[config.mk]
export PLATFORM = ihp-sg13g2
export DESIGN_NAME = aes_128_out_serializer
export DESIGN_NICKNAME = d
export VERILOG_FILES = /design/src/rtl/aes_128_out_serializer.sv
export SDC_FILE = /design/constraint.sdc
export NUM_CORES = 1
export LEC_CHECK = 0
export BUFFER_PORTS_ARGS = -buffer_cell sg13g2_buf_2
export CAP_MARGIN = 20
export CORE_ASPECT_RATIO = 0.6
export CORE_UTILIZATION = 25
export CTS_CLUSTER_DIAMETER = 50
export DETAILED_ROUTE_END_ITERATION = 16
export GPL_TIMING_DRIVEN = 0
export PLACE_DENSITY = 0.52
export SLEW_MARGIN = 30
export SYNTH_ARGS = -nofsm -noshare
export SYNTH_HDL_FRONTEND = slang
export SYNTH_SLANG_ARGS = --single-unit
[constraint.sdc]
create_clock -name clk -period 1.1 [get_ports clk]
set_input_delay 0.055 -clock clk [delete_from_list [all_inputs] [get_ports clk]]
set_output_delay 0.055 -clock clk [all_outputs]
set_load 0.02 [all_outputs]
[src/rtl/aes_128_out_serializer.sv]
// Captures 128-bit AES ciphertext blocks into a small block FIFO and streams them out MSW-first.
// Optional: define AES_OUT_BLK_CNT_EN to add blk_cnt, a count of fully transmitted blocks.
module aes_128_out_serializer #(
  parameter int DEPTH  = 2,
  parameter int WORD_W = 32
) (
  input  logic              clk,
  input  logic              rst_n,
  input  logic              blk_valid,
  input  logic [127:0]      blk_data,
  output logic              blk_ready,
  output logic              m_valid,
  output logic [WORD_W-1:0] m_data,
  output logic              m_last,
  input  logic              m_ready,
  output logic              overflow
`ifdef AES_OUT_BLK_CNT_EN
  ,
  output logic [31:0]       blk_cnt
`endif
);

  localparam int NW    = 128 / WORD_W;
  localparam int PTR_W = (DEPTH > 1) ? $clog2(DEPTH) : 1;
  localparam int CNT_W = $clog2(DEPTH + 1);
  localparam int IDX_W = (NW > 1) ? $clog2(NW) : 1;

  logic [127:0]      mem [DEPTH];
  logic [WORD_W-1:0] words [NW];

  logic [PTR_W-1:0] wr_ptr_q, wr_ptr_d;
  logic [PTR_W-1:0] rd_ptr_q, rd_ptr_d;
  logic [CNT_W-1:0] count_q, count_d;
  logic [IDX_W-1:0] word_idx_q, word_idx_d;
  logic             overflow_q, overflow_d;
`ifdef AES_OUT_BLK_CNT_EN
  logic [31:0]      blk_cnt_q, blk_cnt_d;
`endif

  logic push;
  logic pop_word;
  logic pop_last;
  logic idx_at_last;

  // Slice the head entry into words once; word_idx then selects among them.
  for (genvar gi = 0; gi < NW; gi++) begin : g_words
    assign words[gi] = mem[rd_ptr_q][127 - WORD_W*gi -: WORD_W];
  end

  assign idx_at_last = (word_idx_q == IDX_W'(NW - 1));
  assign blk_ready   = (count_q != CNT_W'(DEPTH));
  assign m_valid     = (count_q != '0);
  assign m_last      = m_valid && idx_at_last;
  assign m_data      = m_valid ? words[word_idx_q] : '0;
  assign overflow    = overflow_q;
`ifdef AES_OUT_BLK_CNT_EN
  assign blk_cnt     = blk_cnt_q;
`endif

  // Acceptance depends only on pre-edge occupancy, so a same-cycle final pop does not rescue a block.
  assign push     = blk_valid && blk_ready;
  assign pop_word = m_valid && m_ready;
  assign pop_last = pop_word && idx_at_last;

  always_comb begin
    wr_ptr_d   = wr_ptr_q;
    rd_ptr_d   = rd_ptr_q;
    count_d    = count_q;
    word_idx_d = word_idx_q;
    overflow_d = overflow_q | (blk_valid & ~blk_ready);
`ifdef AES_OUT_BLK_CNT_EN
    blk_cnt_d  = blk_cnt_q;
`endif

    if (push) begin
      wr_ptr_d = (wr_ptr_q == PTR_W'(DEPTH - 1)) ? '0 : wr_ptr_q + PTR_W'(1);
    end

    if (pop_word) begin
      if (pop_last) begin
        word_idx_d = '0;
        rd_ptr_d   = (rd_ptr_q == PTR_W'(DEPTH - 1)) ? '0 : rd_ptr_q + PTR_W'(1);
`ifdef AES_OUT_BLK_CNT_EN
        blk_cnt_d  = blk_cnt_q + 32'd1;
`endif
      end else begin
        word_idx_d = word_idx_q + IDX_W'(1);
      end
    end

    if (push && !pop_last) begin
      count_d = count_q + CNT_W'(1);
    end else if (!push && pop_last) begin
      count_d = count_q - CNT_W'(1);
    end
  end

  always_ff @(posedge clk or negedge rst_n) begin
    if (!rst_n) begin
      wr_ptr_q   <= '0;
      rd_ptr_q   <= '0;
      count_q    <= '0;
      word_idx_q <= '0;
      overflow_q <= 1'b0;
`ifdef AES_OUT_BLK_CNT_EN
      blk_cnt_q  <= '0;
`endif
    end else begin
      wr_ptr_q   <= wr_ptr_d;
      rd_ptr_q   <= rd_ptr_d;
      count_q    <= count_d;
      word_idx_q <= word_idx_d;
      overflow_q <= overflow_d;
`ifdef AES_OUT_BLK_CNT_EN
      blk_cnt_q  <= blk_cnt_d;
`endif
    end
  end

  // Storage carries no reset; contents are meaningless until written.
  always_ff @(posedge clk) begin
    if (push) begin
      mem[wr_ptr_q] <= blk_data;
    end
  end

endmodule

-- After elaboration in Yosys (flattened, before gate mapping)
Memory sizes are Yosys's and may differ from the RTL's.
Cells that the tools add are included.
- register bits after elaboration: 7
- bits in latches: 0
- memory bits (writable): 256
- bits in read-only memories: 0
- input bits: 132
- output and inout port bits: 36
- logic and storage cells: 40
- memories: 1
- memory list (name ; depth ; width ; read ports ; clocked after Yosys merged registers in ; wr ports ; line ; RTL):
    mem ; 2 ; 128 ; 1 ; 0 ; 1 ; 28 ; logic [127:0] mem [DEPTH];
- $add $sub $neg: 5
- multipliers: 0
- div/mod/pow operators: 0
- order comparisons: 1
- eq/ne operators: 2
- shift-type cells: 0
- mux-type cells: 11
- bitwise logic cells: 4
- reduce and logical (&&, ||, !) cells: 11
- operator list (kind ; number):
    2-to-1 mux 32 bit ; 3
    binary-select mux 32 bit (select 2 bit) ; 1
    logical AND 1 bit ; 6
    2-to-1 mux 2 bit ; 3
    adder 2 x 1 -> 2 bit (second input constant) ; 2
    2-to-1 mux 1 bit ; 4
    nonzero test 2 bit ; 2
    greater-or-equal comparator 3 bit (second input constant) ; 1
    inverter 2 -> 3 bit ; 1
    adder 1 bit (second input constant) ; 2
    equality test 2 bit (second input constant) ; 1
    logical NOT 1 bit ; 2
    != test 2 bit (second input constant) ; 1
    AND reduction 2 bit ; 1
    subtractor 2 x 1 -> 2 bit (second input constant) ; 1
    bitwise AND 1 bit ; 1
    inverter 1 bit ; 1
    bitwise OR 1 bit ; 1

-- Depth between registers and ports, before layout
Gate-level depths: netlist of run 1.
- depth in word-level cells: 6
- gate-level depth with buffers: 7
- depth with buffers taken out: 4

-- Least setup slack after synthesis of run 1
No wires, ideal clock.
- path kind: reg2reg
- from: reg count_q[1]
- to: mem mem[1][100]
- setup time: 0.122 ns
- arrival time: 0.907 ns
- required time: 0.978 ns
- path slack: 0.072 ns
- stages on the path, launching flop included: 8
- path buffers: 3
- period minus slack after synthesis: 1.028 ns
- path through: dfrbpq_1 nor2b_2 inv_2 nand3_1 buf_4 buf_16 buf_16 mux2_1
- word-level cells in the longest chain between the ends: 4
- RTL lines (item ; line ; RTL):
    from (decl) ; 33 ; logic [CNT_W-1:0] count_q, count_d;
    from (signal assigned) ; 111 ; count_q <= count_d;
    != test 2 bit ; 51 ; assign blk_ready = (count_q != CNT_W'(DEPTH));
    via blk_ready ; 11 ; output logic blk_ready,
    logical AND 1 bit ; 61 ; assign push = blk_valid && blk_ready;
    2-to-1 mux 1 bit ; 122 ; if (push) begin
    2-to-1 mux 1 bit (not written as such) ; 123 ; mem[wr_ptr_q] <= blk_data;
    to (decl) ; 28 ;
The timed path passes the listed nets, and every way through them passes these cells.

-- Final worst setup path of run 1
- from: reg rd_ptr_q
- to: out m_data[21]
- word-level cells in the longest chain between the ends: 5
- RTL lines (item ; line ; RTL):
    from (decl) ; 32 ; logic [PTR_W-1:0] rd_ptr_q, rd_ptr_d;
    from (signal assigned) ; 110 ; rd_ptr_q <= rd_ptr_d;
    memory read (2 x 128 bit) ; n/a ;
    binary-select mux 32 bit (select 2 bit) ; 54 ; assign m_data = m_valid ? words[word_idx_q] : '0;
    2-to-1 mux 32 bit (not written as such) (2 in series) ; 54 ;
    2-to-1 mux 32 bit ; 54 ;
    to (decl) ; 13 ; output logic [WORD_W-1:0] m_data,
No other way between the ends. The select of a mux whose other input is x is not followed.

==> results of run 1 <==
[synth_stat cells]
library cell	number	share of area, %
sg13g2_nand3_1	3	0.12
sg13g2_buf_1	8	0.26
sg13g2_nor3_2	1	0.073
sg13g2_buf_16	13	2.6
sg13g2_xor2_1	1	0.065
sg13g2_dfrbpq_1	263	57
sg13g2_a21o_1	1	0.057
sg13g2_xnor2_1	2	0.13
sg13g2_nand2b_1	1	0.040
sg13g2_or2_1	1	0.040
sg13g2_inv_2	1	0.032
sg13g2_buf_2	26	1.1
sg13g2_tiehi	1	0.032
sg13g2_and2_1	3	0.12
sg13g2_a21oi_1	33	1.3
sg13g2_o21ai_1	2	0.081
sg13g2_mux2_1	384	31
sg13g2_nor2b_1	4	0.16
sg13g2_nand2_1	2	0.065
sg13g2_nor2_1	4	0.13
sg13g2_inv_1	2	0.048
sg13g2_buf_8	15	1.6
sg13g2_nand3b_1	1	0.057
sg13g2_nor2b_2	1	0.057
sg13g2_buf_4	4	0.26
sg13g2_a22oi_1	66	3.2
[through the flow]
step	power [W]	std cells	util, %	hold WS [ns]	setup WS, ns
after floorplan	0.0313	1098	-	0.152	0.0716
after global placement	0.0359	1264	29.0	0.252	-0.374
after detailed placement	0.0368	1322	29.4	0.255	-1.14
after CTS	0.0549	1596	39.3	0.000689	-0.487
after global routing	0.0576	1602	39.7	0.0105	-0.553
final	0.0553	1602	39.7	0.0445	-0.463
[worst max path at each step]
| stage | to | slack, ns | cells past startpoint |
|---|---|---|---|
| after floorplan | mem[1][100]$_DFFE_PP_ | 0.07 | 7 |
| after global placement | m_data[31] | -0.37 | 7 |
| after detailed placement | mem[1][35]$_DFFE_PP_ | -1.14 | 9 |
| after CTS | m_data[31] | -0.49 | 8 |
| after global routing | m_data[4] | -0.55 | 10 |
| final | m_data[21] | -0.46 | 8 |
[worst max-delay path, cell delays in order (launching register included)]
cell	delay, ns
sg13g2_dfrbpq_2	0.20
sg13g2_buf_8	0.08
sg13g2_buf_16	0.08
sg13g2_buf_16	0.07
sg13g2_buf_16	0.07
sg13g2_mux2_1	0.16
sg13g2_a22oi_1	0.28
sg13g2_a21oi_2	0.17
sg13g2_buf_8	0.12
[power by group]
part | internal (W) | switching (W) | total (W)
Sequential | 0.0196 | 0.00160 | 0.0212
Clock | 0.00872 | 0.00364 | 0.0124
Combinational | 0.0136 | 0.00816 | 0.0218
Total | 0.0419 | 0.0134 | 0.0553
[state kept, by name, indices dropped and copies added, names as in the netlist]
| name | cells |
|---|---|
| count_q | 2 |
| mem | 256 |
| overflow | 1 |
| rd_ptr_q | 1 |
| word_idx_q | 2 |
| wr_ptr_q | 1 |
[routing by layer]
layer,vias to the layer above,global-route usage (%)
Metal4,0,0.0295
Metal1,4565,-
Metal3,47,11.3
Metal2,3843,15.3
Metal5,-,0
[area by class of cell]
class | count | area, sq um
Clock buffer | 70 | 2980
Sequential cell | 263 | 12900
Timing Repair Buffer | 425 | 7370
Inverter | 3 | 21.8
Clock inverter | 17 | 129
Fill cell | 5240 | 53700
Tie cell | 256 | 1860
Multi-Input combinational cell | 510 | 8360
Buffer | 58 | 1780
[cells by family after synthesis]
group | share of synthesized area, %
other cells | 0.0323
compound gates | 4.66
buf+inv | 5.85
xor+xnor | 0.194
mux | 31.0
simple gates | 0.865
flops | 57.4
[what timing repair did]
| action | CTS | global route |
|---|---|---|
| endpoints found under the hold margin | 261 | 0 |
| hold buffers | 130 | 0 |
| pin swaps | 52 | 41 |
| gates resized for setup | 330 | 39 |
| setup buffers | 63 | 18 |
| endpoints found under the setup margin | 284 | 280 |
==> metrics.md, run 1 <==
| Metric | Value |
|---|---|
| Area grow syn2layout | `57.6%` |
| Uppermost signal routing layer after detailed routing | `Metal4` |
| Register-to-register path setup slack | `-0.20 ns` |
| Most common cell after layout, fill and taps aside | `sg13g2_mux2_1` |
| Register bit total from synthesis | `263` |
| Endpoint class of the critical path | `output port` |
| Worst reg2reg path depth | `11` |
| Critical Path Fanout Max | `8` |
| Clock transition at the registers of the reported paths | `0.02 ns` |
| Gpl congestion | `0.467` |
| Worst-case vdd ir drop | `27.5 mV` |
| Data arrival time of the critical path | `1.51 ns` |
| Wire length per cell | `36.2 microns` |
| Source of the critical timing path | `rd_ptr_q$_DFFE_PN0P_` |
| Final Hold Violating Endpoints | `0` |
| Wire length on Metal3 | `26800 microns` |
| Post-route DRC violation count | `0` |
| RSZ-0062 raised after global routing | `yes` |
| FF-to-FF End | `mem[0][45]$_DFFE_PP_` |
| Mapped Area | `22500 sq um` |
| Startpoint kind of the worst setup timing path | `flip-flop` |
| Number of input and output port buffers inserted | `166` |
| Core Area | `89100 sq um` |
| Crit path time final | `1.56 ns` |
| Taps Inserted | `0` |
| Routed length on Metal4 | `343 microns` |
| Setup TNS | `-45.26 ns` |
| Share of the cycle needed by the critical path after routing | `142%` |
| Rows | `61` |
| Proportion of synthesized chip area in sequential cells | `57.4%` |
| Number of max-fanout violations in the final report | `0` |
| Die area | `113000 sq um` |
| Worst min-delay path class | `primary input to asynchronous set/reset pin` |
| Wire length of the first global-routing pass | `81300 microns` |
| Slew of the pin with the lowest slew margin | `0.330 ns` |
| Most used cells in the layout excluding fill and tap cells | `sg13g2_mux2_1 (384), sg13g2_dfrbpq_1 (259), sg13g2_tiehi (256), sg13g2_buf_2 (160), sg13g2_buf_16 (135)` |
| Data required time of the worst path | `1.04 ns` |
| Number of diodes | `0` |
| Number of buffers created by CTS | `54` |
| Number of violations reported at the end of detailed-routing iteration 0 | `298` |
| Total routed wirelength | `58000 microns` |
| Count of synthesis-stage warnings from yosys | `1` |
| Number of top-level pins | `168` |
| Max Clock Freq | `640 MHz` |
| Number of nets with antenna violations after routing | `0` |
| Layout cell share with drive strength beyond 1 | `27.2%` |
| Critical path class | `flip-flop to output port` |
| Final setup margin | `-0.463 ns` |
| Number of nets at the end of the flow | `1703` |
| First-pass iteration count of the detailed router | `4` |
| Source-to-sink clock delay at the later pin of the worst-skew pair | `0.27 ns` |
| Max Buffers Root-to-Sink | `3` |
| Count of maximum capacitance violations | `0` |
| Initial antenna violation count | `0` |
| Residual overflow from global routing | `0` |
| Number of global-route vias before repair | `9610` |
| Mean post-synth cell area | `26.6 sq um` |
| Final design area excluding fillers | `35400 sq um` |
| TritonCTS clock tree | `done` |
| Final Slew Violations | `0` |
| GRT Resource Usage Total | `6.56%` |
| Run status | `finished with violations` |
| Die Span Y | `267 microns` |
| Horizontal extent of the die | `422 microns` |
| Vias/cell | `5.28` |
| Largest net degree at the start of global routing | `9` |
| TritonCTS sink count | `263` |
| H-tree Lvls | `3` |
| Slew HR | `86.8%` |
| Initial standard-cell utilization of the core | `25.2%` |
| Total cell area at the placement stage | `26200 sq um` |
| Leakage power summed over all cells | `3750 nW` |
| Hpwl dp | `45100 microns` |
| Pwr/cell area | `1560 nW/um^2` |
| Endpoints failing setup | `280` |
| Root buf cell | `sg13g2_buf_16` |
| Routed vias | `8455` |
| Start of the worst register-to-register path | `count_q[1]$_DFFE_PN0P_` |
| Violations in the final reports | `negative setup slack` |
| Post-Route Skew | `0.00522 ns` |
| Wire length on Metal2 | `30800 microns` |
| Gate Count Post-Synth | `843` |
| Post-synthesis cell type count | `26` |
(Power assumes the default switching activity.)
==> run 2: changes to the inputs <==
- ABC_AREA: default -> 1
- CORE_MARGIN: default -> 18
- SKIP_CTS_REPAIR_TIMING: default -> 1
==> run 2 against run 1 <==
The run still ends with negative setup slack unresolved. Final cell count up 48%. Worst hold slack worse by 0.037 ns. Clock-buffer cell count down 14. Non-clock buffer count up 2. Clock skew about the same.
==> metrics.md, run 2 <==
| Metric | Value |
|---|---|
| Run status | `finished with violations` |
| Worst min-delay path class | `primary input to flip-flop` |
| Critical path class | `flip-flop to output port` |
| Violations in the final reports | `negative setup slack` |
| RSZ-0062 raised after global routing | `yes` |
| First-pass iteration count of the detailed router | `4 (unchanged)` |
| Final design area excluding fillers | `36200 sq um (+2.3%)` |
| Initial standard-cell utilization of the core | `25.1% (-0.066 points)` |
| Total power | `0.0547 W (-1.3%)` |
| Post-synthesis cell type count | `23 (-12%)` |
| Area grow syn2layout | `42.7%` |
| GRT Resource Usage Total | `7.81% (+1.3 points)` |
| Data required time of the worst path | `1.04 ns (about the same)` |
| TritonCTS sink count | `263 (unchanged)` |
| Number of violations reported at the end of detailed-routing iteration 0 | `519 (+74%)` |
| Number of buffers created by CTS | `49 (-9.3%)` |
| Number of top-level pins | `168 (unchanged)` |
| Crit path time final | `1.52 ns (-0.0398 ns)` |
| Wire length on Metal2 | `37600 microns (+22%)` |
| H-tree Lvls | `3 (unchanged)` |
| Largest area contributor in the synthesized netlist | `sg13g2_dfrbpq_1` |
| Proportion of netlist area held by the largest area contributor | `50.8% (-6.6 points)` |
| Total routed wirelength | `78300 microns (+35%)` |
| Number of flip-flops under the largest register name | `256 (unchanged)` |
| Proportion of synthesized chip area in sequential cells | `50.8% (-6.6 points)` |
| Vias/cell | `5.15 (-2.5%)` |
| Post-route DRC violation count | `0 (unchanged)` |
| Count of maximum capacitance violations | `0 (unchanged)` |
| Clock transition at the registers of the reported paths | `0.02 ns (about the same)` |
| Number of max-fanout violations in the final report | `0 (unchanged)` |
| Hpwl dp | `63900 microns (+42%)` |
| Post-Route Skew | `0.00528 ns (+0.0000612 ns)` |
| Final Instance Count excl. Fillers | `2364 (+48%)` |
| Wire length per cell | `33.1 microns (-8.5%)` |
| Worst hold slack | `0.00728 ns (-0.0372 ns)` |
| Critical Path Fanout Max | `8 (unchanged)` |
| Top post-synthesis cells by count | `sg13g2_nand2_1 (509), sg13g2_dfrbpq_1 (263), sg13g2_o21ai_1 (257), sg13g2_inv_1 (198), sg13g2_a21oi_1 (97)` |
| Startpoint kind of the worst setup timing path | `flip-flop` |
| Filler Cell Count | `6523 (+24%)` |
| Wire length of the first global-routing pass | `108000 microns (+33%)` |
| Number of nets with antenna violations after routing | `0 (unchanged)` |
| Gpl congestion | `0.481 (+3.0%)` |
| Number of placed cells counting well taps | `2179 (+65%)` |
| Mean post-synth cell area | `15.3 sq um (-43%)` |
| Share of the core filled with cells | `35.9% (-3.8 points)` |
| Routed vias | `12.2k (+44%)` |
| Top flop regs | `mem: 256 flops, count_q: 2 flops, word_idx_q: 2 flops` |
| Register bit total from synthesis | `263 (unchanged)` |
| Number of diodes | `0 (unchanged)` |
| Root buf cell | `sg13g2_buf_16` |
| Leading post-synthesis cells by cell area | `sg13g2_dfrbpq_1 (51%), sg13g2_nand2_1 (15%), sg13g2_o21ai_1 (9.2%)` |
| Final Hold Violating Endpoints | `0 (unchanged)` |
| Worst-case vdd ir drop | `38.1 mV (+38%)` |
| Number of nets at the end of the flow | `2471 (+45%)` |
| Max Buffers Root-to-Sink | `3 (unchanged)` |
| Total cell area at the placement stage | `29500 sq um (+12%)` |
| Uppermost signal routing layer after detailed routing | `Metal5` |
| Source-to-sink clock delay at the later pin of the worst-skew pair | `0.27 ns (about the same)` |
| Die Span Y | `283 microns (+5.8%)` |
| Register name with the most flops | `mem` |
| Number of global-route vias before repair | `12.6k (+31%)` |
| Final Slew Violations | `0 (unchanged)` |
| Core Area | `101000 sq um (+13%)` |
| Die area | `126000 sq um (+12%)` |
| Horizontal extent of the die | `447 microns (+6.0%)` |
| Most common cell after layout, fill and taps aside | `sg13g2_nand2_1` |
| Gate Count Post-Synth | `1655 (+96%)` |
| Most used cells in the layout excluding fill and tap cells | `sg13g2_nand2_1 (433), sg13g2_dfrbpq_1 (262), sg13g2_o21ai_1 (257), sg13g2_tiehi (256), sg13g2_inv_1 (208)` |
| Count of synthesis-stage warnings from yosys | `1 (unchanged)` |
| Data arrival time of the critical path | `1.47 ns (-0.04 ns)` |
| Slew of the pin with the lowest slew margin | `0.286 ns (-0.0440 ns)` |
| Mapped Area | `25400 sq um (+13%)` |
| Pwr/cell area | `1510 nW/um^2 (-3.4%)` |
| Residual overflow from global routing | `0 (unchanged)` |
| Largest net degree at the start of global routing | `9 (unchanged)` |
| Count leader, synth | `sg13g2_nand2_1` |
| Max Clock Freq | `657 MHz (+2.6%)` |
| Final setup margin | `-0.423 ns (+0.0398 ns)` |
| Layout cell share with drive strength beyond 1 | `26.6% (-0.65 points)` |
| Routed length on Metal4 | `1160 microns (+240%)` |
| TritonCTS clock tree | `done` |
| Taps Inserted | `0 (unchanged)` |
| Leakage power summed over all cells | `4320 nW (+15%)` |
| Number of input and output port buffers inserted | `167 (+0.60%)` |
| Slew HR | `88.6% (+1.8 points)` |
| Combined flip-flop and latch cell area | `12900 sq um (about the same)` |
| Endpoints failing setup | `277 (-1.1%)` |
| Area of the multi-input gates | `9510 sq um (+14%)` |
| Rows | `65 (+6.6%)` |
| Wire length on Metal3 | `39500 microns (+47%)` |
| Endpoint class of the critical path | `output port` |
| Share of the cycle needed by the critical path after routing | `138% (-3.6 points)` |
| Most instantiated flip-flop cell in the synthesis netlist | `sg13g2_dfrbpq_1` |
| Initial antenna violation count | `0 (unchanged)` |
run 2: worst max-delay path, stage by stage, from the launching register on:
cell,delay [ns]
sg13g2_dfrbpq_2,0.21
sg13g2_buf_16,0.10
sg13g2_inv_16,0.04
sg13g2_buf_16,0.07
sg13g2_buf_16,0.09
sg13g2_nand2_2,0.03
sg13g2_nand3_1,0.22
sg13g2_nand2_1,0.11
sg13g2_nand2_2,0.10
sg13g2_a21oi_2,0.12
sg13g2_buf_8,0.10
run 2: per-layer routing:
layer,vias to the layer above,track usage (%)
Metal4,3,0.0663
Metal1,6501,-
Metal3,134,14.7
Metal2,5527,16.7
Metal5,-,0
run 2: metrics by stage:
stage                     TNS [ns]  worst slack, ns
after detailed placement   -216.05            -1.14
after CTS                  -228.40            -1.47
after global placement       -7.18           -0.353
after floorplan                  0            0.152
after global routing        -63.93           -0.545
final                       -45.02           -0.423
run 2: final cells by class:
| cell class | instances | share of cell area (%) |
|---|---|---|
| clock inverters | 20 | 0.371 |
| tie cells | 256 | 5.13 |
| flip-flops and latches | 263 | 35.6 |
| clock buffers | 56 | 6.66 |
| repair buffers | 380 | 15.2 |
| plain buffers | 105 | 7.57 |
| inverters | 202 | 3.16 |
| multi-input cells | 1082 | 26.3 |
run 2: path summary, 6_finish.rpt:
| check | startpoint | to | slack, ns | cells past startpoint |
|---|---|---|---|---|
| min in group asynchronous | rst_n | overflow$_DFF_PN0_ | 0.06 | 1 |
| max in group asynchronous | rst_n | count_q[1]$_DFFE_PN0P_ | 1.02 | 1 |
| min reg2reg | mem[1][115]$_DFFE_PP_ | mem[1][115]$_DFFE_PP_ | 0.28 | 2 |
| min | blk_data[27] | mem[1][27]$_DFFE_PP_ | 0.007 | 3 |
| max | rd_ptr_q$_DFFE_PN0P_ | m_data[12] | -0.42 | 10 |
| max reg2reg | count_q[0]$_DFFE_PN0P_ | mem[1][67]$_DFFE_PP_ | -0.24 | 11 |
run 2: cells by family (layout without fill, tap and decap cells):
family / after synthesis / after routing / synth area share (%)
XOR/XNOR: 4 / 4 / 0.229
buffers and inverters: 309 / 763 / 14.1
other: 1 / 256 / 0.0286
AO/OA/AOI/OAI: 355 / 355 / 12.7
flip-flops: 263 / 263 / 50.8
AND/OR/NAND/NOR: 723 / 723 / 22.1
run 2: where the power goes:
| part | switching [W] | internal, W |
|---|---|---|
| registers | 0.00157 | 0.0192 |
| clock network | 0.00344 | 0.00709 |
| logic | 0.0123 | 0.0111 |
